==> src/rtl/rr_arb_hold_pkg.sv <==
// Shared definitions for the round-robin hold arbiter slice.
package rr_arb_hold_pkg;

  typedef enum logic {
    GRANT_PULSE = 1'b0,
    GRANT_HOLD  = 1'b1
  } grant_mode_e;

endpackage

==> src/rtl/arb_ffs_lsb.sv <==
// Lowest-set-bit finder: reports whether any bit is set, its index and a one-hot copy.
module arb_ffs_lsb #(
  parameter int unsigned N = 4,
  localparam int unsigned IDW = (N > 1) ? $clog2(N) : 1
) (
  input  logic [N-1:0]   vec,
  output logic           found,
  output logic [IDW-1:0] idx,
  output logic [N-1:0]   onehot
);

  // Scan from the top down so the lowest set bit is the last one written.
  always_comb begin
    found  = 1'b0;
    idx    = '0;
    onehot = '0;
    for (int unsigned i = N; i > 0; i--) begin
      if (vec[i-1]) begin
        found       = 1'b1;
        idx         = IDW'(i - 1);
        onehot      = '0;
        onehot[i-1] = 1'b1;
      end
    end
  end

endmodule

==> src/rtl/rr_arb_hold.sv <==
// N-client round-robin arbiter with registered grant, optionally held until grant_ack.
module rr_arb_hold
  import rr_arb_hold_pkg::*;
#(
  parameter int unsigned N        = 4,
  parameter bit          WAIT_ACK = 1'b1,
  localparam int unsigned IDW     = $clog2(N)
) (
  input  logic           clk,
  input  logic           rst_n,
  input  logic [N-1:0]   req,
  input  logic           block_arb,
  input  logic           grant_ack,
  output logic           grant_valid,
  output logic [N-1:0]   grant,
  output logic [IDW-1:0] grant_id
);

  localparam grant_mode_e MODE = WAIT_ACK ? GRANT_HOLD : GRANT_PULSE;

  logic [IDW-1:0] last_idx;
  logic [N-1:0]   mask;
  logic [N-1:0]   mreq;

  logic           m_found, r_found, win_found;
  logic [IDW-1:0] m_idx, r_idx, win_idx;
  logic [N-1:0]   m_oh, r_oh, win_oh;

  logic           may_issue;
  logic           holding;

  always_comb begin
    mask = '0;
    for (int unsigned i = 0; i < N; i++) begin
      mask[i] = (i > 32'(last_idx));
    end
  end

  assign mreq = req & mask;

  arb_ffs_lsb #(.N(N)) u_ffs_masked (
    .vec    (mreq),
    .found  (m_found),
    .idx    (m_idx),
    .onehot (m_oh)
  );

  arb_ffs_lsb #(.N(N)) u_ffs_raw (
    .vec    (req),
    .found  (r_found),
    .idx    (r_idx),
    .onehot (r_oh)
  );

  // Masked search has priority; the raw search only matters on wrap-around.
  assign win_found = m_found | r_found;
  assign win_idx   = m_found ? m_idx : r_idx;
  assign win_oh    = m_found ? m_oh  : r_oh;

  assign holding   = (MODE == GRANT_HOLD) & grant_valid & ~grant_ack;
  assign may_issue = (MODE == GRANT_HOLD) ? ((~grant_valid | grant_ack) & ~block_arb)
                                          : ~block_arb;

  // When not issuing, anything other than an unacked held grant is released.
  always_ff @(posedge clk or negedge rst_n) begin
    if (!rst_n) begin
      grant_valid <= 1'b0;
      grant       <= '0;
      grant_id    <= '0;
      last_idx    <= IDW'(N - 1);
    end else if (may_issue) begin
      if (win_found) begin
        grant_valid <= 1'b1;
        grant       <= win_oh;
        grant_id    <= win_idx;
        last_idx    <= win_idx;
      end else begin
        grant_valid <= 1'b0;
        grant       <= '0;
      end
    end else if (!holding) begin
      grant_valid <= 1'b0;
      grant       <= '0;
    end
  end

endmodule

==> config.mk <==
export PLATFORM = asap7
export DESIGN_NAME = rr_arb_hold
export DESIGN_NICKNAME = d
export VERILOG_FILES = /design/src/rtl/rr_arb_hold_pkg.sv /design/src/rtl/arb_ffs_lsb.sv /design/src/rtl/rr_arb_hold.sv
export SDC_FILE = /design/constraint.sdc
export NUM_CORES = 1
export LEC_CHECK = 0
export BUFFER_PORTS_ARGS = -buffer_cell BUFx2_ASAP7_75t_R
export CORE_MARGIN = 1
export CORE_UTILIZATION = 35
export CORNER = BC
export DETAILED_ROUTE_END_ITERATION = 16
export PLACE_DENSITY = 0.59
export SYNTH_ARGS = -nofsm -noshare
export SYNTH_HDL_FRONTEND = slang
export SYNTH_SLANG_ARGS = --single-unit
==> constraint.sdc <==
# times in ps, capacitances in fF
create_clock -name clk -period 145 [get_ports clk]
set_input_delay 21.75 -clock clk [delete_from_list [all_inputs] [get_ports clk]]
set_output_delay 21.75 -clock clk [all_outputs]
set_load 2 [all_outputs]
* Yosys cells after proc, flatten, opt, wreduce, memory -nomap -nowiden
Cells that the tools add are included.
W data, S select, Z words.
** Storage, ports and cells
- Register bits after elaboration :: 9
- Input bits :: 8
- Output and inout bits :: 7
- Logic and storage cells :: 49
** Operators by class
- Magnitude comparators :: 3
- Equal/unequal tests :: 1
- Mux-type cells :: 32
- Bitwise operators :: 8
- Reductions and logical operators :: 1
** Operators by type and width (count)
- $mux W4 :: 12
- $mux W2 :: 9
- $mux W1 :: 11
- $and A4 B4 Y4 :: 1
- $gt A2 B2 Y1 const A :: 2
- $not A1 Y1 :: 3
- $and A1 B1 Y1 :: 2
- $gt A1 B2 Y1 const A :: 1
- $ne A2 B2 Y1 const B :: 1
- $or A1 B1 Y1 :: 2
- $reduce_and A2 Y1 :: 1

* Longest topological paths before layout
- Depth after elaboration :: 9
- Gate-level depth with buffers :: 5
- Gate-level depth less buffers :: 4

* Cells and area by module
From an unflattened synthesis, not the netlist that was laid out.
** Second synthesis, totals
- Cells, all modules :: 79
- Area total of the unflattened synthesis :: 10.483 um^2
** By module, submodules not included
- rr_arb_hold :: instances 1, cells each 57, area each 8.384 um^2, seq. area each 3.412 um^2
- arb_ffs_lsb :: instances 2, cells each 11, area each 1.050 um^2, seq. area each 0.000 um^2

* Worst setup path after synthesis
No wires, ideal clock.
- Path type :: reg2reg
- From :: reg last_idx[1]
- To :: reg grant[0]
- Setup time :: 15.3 ps
- Data arrival time :: 137.0 ps
- Data required time :: 129.7 ps
- Slack :: -7.3 ps
- Stages on the path, launching flop included :: 6
- Path buffers :: 1
- Period minus slack after synthesis :: 152.3 ps
- Cells stage by stage :: DFFASRHQNx1 BUFx3 AND2x2 OA21x2 OR5x1 OAI21x1
** Between the ends
- Cells in the longest elaborated chain, start to end :: 9
- Elaborated cells between the ends (all ways) :: 15
- Classes of those cells :: 3 x order compare; 10 x mux; 2 x bitwise
** RTL lines
- from (decl) :: line rr_arb_hold.sv:21 : logic [IDW-1:0] last_idx;
- from (signal assigned) :: line rr_arb_hold.sv:70 : last_idx <= IDW'(N - 1);
- from (signal assigned) :: line rr_arb_hold.sv:76 : last_idx <= win_idx;
- $gt A2 B2 Y1 :: line rr_arb_hold.sv:35 : mask[i] = (i > 32'(last_idx));
- $and A4 B4 Y4 * :: line rr_arb_hold.sv:39 : assign mreq = req & mask;
- $mux W1 (4 in a row) :: line arb_ffs_lsb.sv:18 : if (vec[i-1]) begin
- $mux W4 or $or A1 B1 Y1 (tied branches) :: line rr_arb_hold.sv:58, rr_arb_hold.sv:56
- $mux W4 * :: line rr_arb_hold.sv:72 : if (win_found) begin
- $mux W4 * :: line rr_arb_hold.sv:71 : end else if (may_issue) begin
- to (signal assigned) :: line rr_arb_hold.sv:74 : grant <= win_oh;
- to (decl) :: line rr_arb_hold.sv:15 : output logic [N-1:0] grant,
Mark *: on every way between the ends. The rest lies on a longest branch, timed or not.
A chain may end at the register's enable or synchronous reset.

* Worst setup path after layout
- From :: reg last_idx[1]
- To :: reg last_idx[0]
** Between the ends
- Cells in the longest elaborated chain, start to end :: 8
- Elaborated cells between the ends (all ways) :: 15
- Classes of those cells :: 3 x order compare; 9 x mux; 2 x bitwise; 1 x reduce/logical
** RTL lines
- $gt A2 B2 Y1 :: line rr_arb_hold.sv:35
- $and A4 B4 Y4 * :: line rr_arb_hold.sv:39
- $mux W1 (4 in a row) :: line arb_ffs_lsb.sv:18
- $or A1 B1 Y1 :: line rr_arb_hold.sv:56 : assign win_found = m_found | r_found;
- $reduce_and A2 Y1 (no line)
Marked as above.

==> impl_metrics.ini <==
[floorplan]
die_w_um = 7.086
dieHeight_um = 7.086
initial_utilization = 0.3710
row_count = 18
die-area_um2 = 50.21
core_um2 = 24.41
io_pins = 15

[critical_path]
arrival_ps = 162
worstPathRequired_ps = 162
cp_max_fo = 6
regToRegStartpoint = last_idx[1]
crit_path_end_kind = register
reg2reg_depth = 5
crit_start = last_idx[1]
path_class = register to register
worstSetupStartpointType = register

[drt]
vias = 708
wl_m3_um = 74
drc = 0
wl_um = 164
wl_m4_um = 13
m2_length_um = 67
wl_per_cell_um = 1.188
ant_nets = 0
highest_layer = M5
vias_per_cell = 5.130
first_pass_iters = 2
drt_iter0_drc = 5

[finish]
nNetsFinal = 111
final_util = 0.5197
num_antenna_cells = 0
syn_to_final_growth_pct = 40.10
drive_gt1_frac = 0.4510
fin_area_um2 = 12.68

[timing]
relSlewSlack = 0.8839
period_share = 0.9967
rsz0062_at_grt = yes
fmax_ghz = 6.920
skew_ps = 1.440
tightest_slew_ps = 37.17
period_needed_ps = 144.5
final_max_slew_viol_count = 0
tns_ps = 0
report.final.setup_viol = 0
finalHoldViolations = 0

[clock_network]
insertion_delay_ps = 29
cts-buffers-inserted = 3
clockBufferDepth = 2
h-tree-depth = 1
clock_sinks = 9
root_buffer = BUFx2
cts_tree = built
cts_resized = 0
path_clk_slew_ps = 14

[power]
p_leak_nw = 6.290
powerDensity_nw_per_um2 = 27830
vdd_drop_max_mv = 9.062

[global_routing]
grt_pass1_wl_um = 301
overflow = 0
grtUsageTotal = 0.04751
grt_pass1_vias = 716
grt_start_max_net_pins = 12

[logic_synthesis]
yosys_warnings = 1
postSynthCellCount = 66
synth_top_cell_by_area = DFFASRHQNx1
seq_area_frac_synth = 0.3768
synth_cell_type_count = 24
synthArstFlopShare = 1.000
avgSynthCellArea_um2 = 0.1372
ys.flop_type = DFFASRHQNx1
synth_most_common_cell = INVx1
synth_common_cells = INVx1 (10), DFFASRHQNx1 (9), OA21x2 (6), OAI21x1 (5)
synthesis.area_um2 = 9.054
yosys-top-cells-area = DFFASRHQNx1 (38%), OA21x2 (6.8%), OAI21x1 (6.4%), AO22x1 (5.8%), BUFx6f (4.8%)
yosys.area.top_type_share = 0.3768
ys_seq_elements = 9

[placed_design]
gp_congestion = 0.4709
hpwl_um = 138.2
place_area_um2 = 12.06
portBuffers = 14

[min_path]
hold_path_class = primary input to asynchronous set/reset pin

[flow_run]
drv_cap = 0

[run_status]
status = complete, no violations
[power by group]
part	leakage, nW	internal (mW)	switching (mW)
sequential	1.03	0.0973	0.0107
clock	0.174	0.0365	0.0348
combinational	5.08	0.0917	0.0819
[layout by cell type (no fill, tap or decap), types with 2 or more instances in the layout]
cell and n:
DFFASRHQNx1 9, OAI21x1 5, NAND2x1 4, AO22x1 4
AND3x1 2, OA21x2 6, AOI21x1 3, TIEHIx1 9
BUFx3 10, BUFx6f 3, AND2x2 2, AO21x1 4
INVx1 10, BUFx2 19
[registers in the layout (all words and copies together) (netlist names)]
| signal | flops |
|---|---|
| grant | 4 |
| grant_id | 2 |
| grant_valid | 1 |
| last_idx | 2 |
[kinds of logic (layout without fill, tap and decap cells)]
logic type,after synthesis,in the layout,synth area share
other cells,1,9,0.004831
compound gates,25,25,0.3124
buf+inv,15,43,0.1176
simple gates,16,16,0.1884
flops,9,9,0.3768
[worst max-delay path: stages (launching register included)]
cell and delay, ps:
DFFASRHQNx1 51, BUFx6f 21, INVx5 6, AO21x1 14, AO221x1 23, OA21x2 16
[metrics by stage]
step	total power, mW	instances	hold slack [ps]	setup WS (ps)
floorplan	0.2313	74	-4.042	1.980
global placement	0.2718	130	26.64	1.621
detailed placement	0.2721	130	26.67	-0.3576
CTS	0.3534	138	2.995	1.028
global route	0.3658	138	3.193	-2.571
finish	0.3530	138	2.068	0.4835
[worst paths after layout]
check,to,slack [ps]
setup / recovery,last_idx[0],0.5
hold / removal,grant_id[0],2
setup reg to reg,last_idx[0],0.5
hold reg to reg,grant[0],38
max in group asynchronous,last_idx[0],121
min in group clk,grant[0],13
[timing repair]
item,4_1_cts,5_1_grt
setup endpoints to repair,2,5
hold endpoints to repair,9,0
pin swaps,0,1
setup buffers,3,0
hold buffers,1,0
gates cloned,0,0
[metal layers]
| metal | up-vias | track usage |
|---|---|---|
| M6 | 0 | 0 |
| M3 | 35 | 0.08930 |
| M7 | - | 0 |
| M1 | 287 | - |
| M5 | 0 | 0.02730 |
| M2 | 377 | 0.1018 |
| M4 | 9 | 0.01586 |
[area by class of cell]
type	instances	area [um2]
clock buffer	4	0.2916
sequential	9	3.412
multi-input combinational	41	4.593
tap	36	1.050
inverter	11	0.5395
timing repair buffer	28	2.406
fill	131	11.72
tie	9	0.3937
Power figures use the tool's default switching activity.
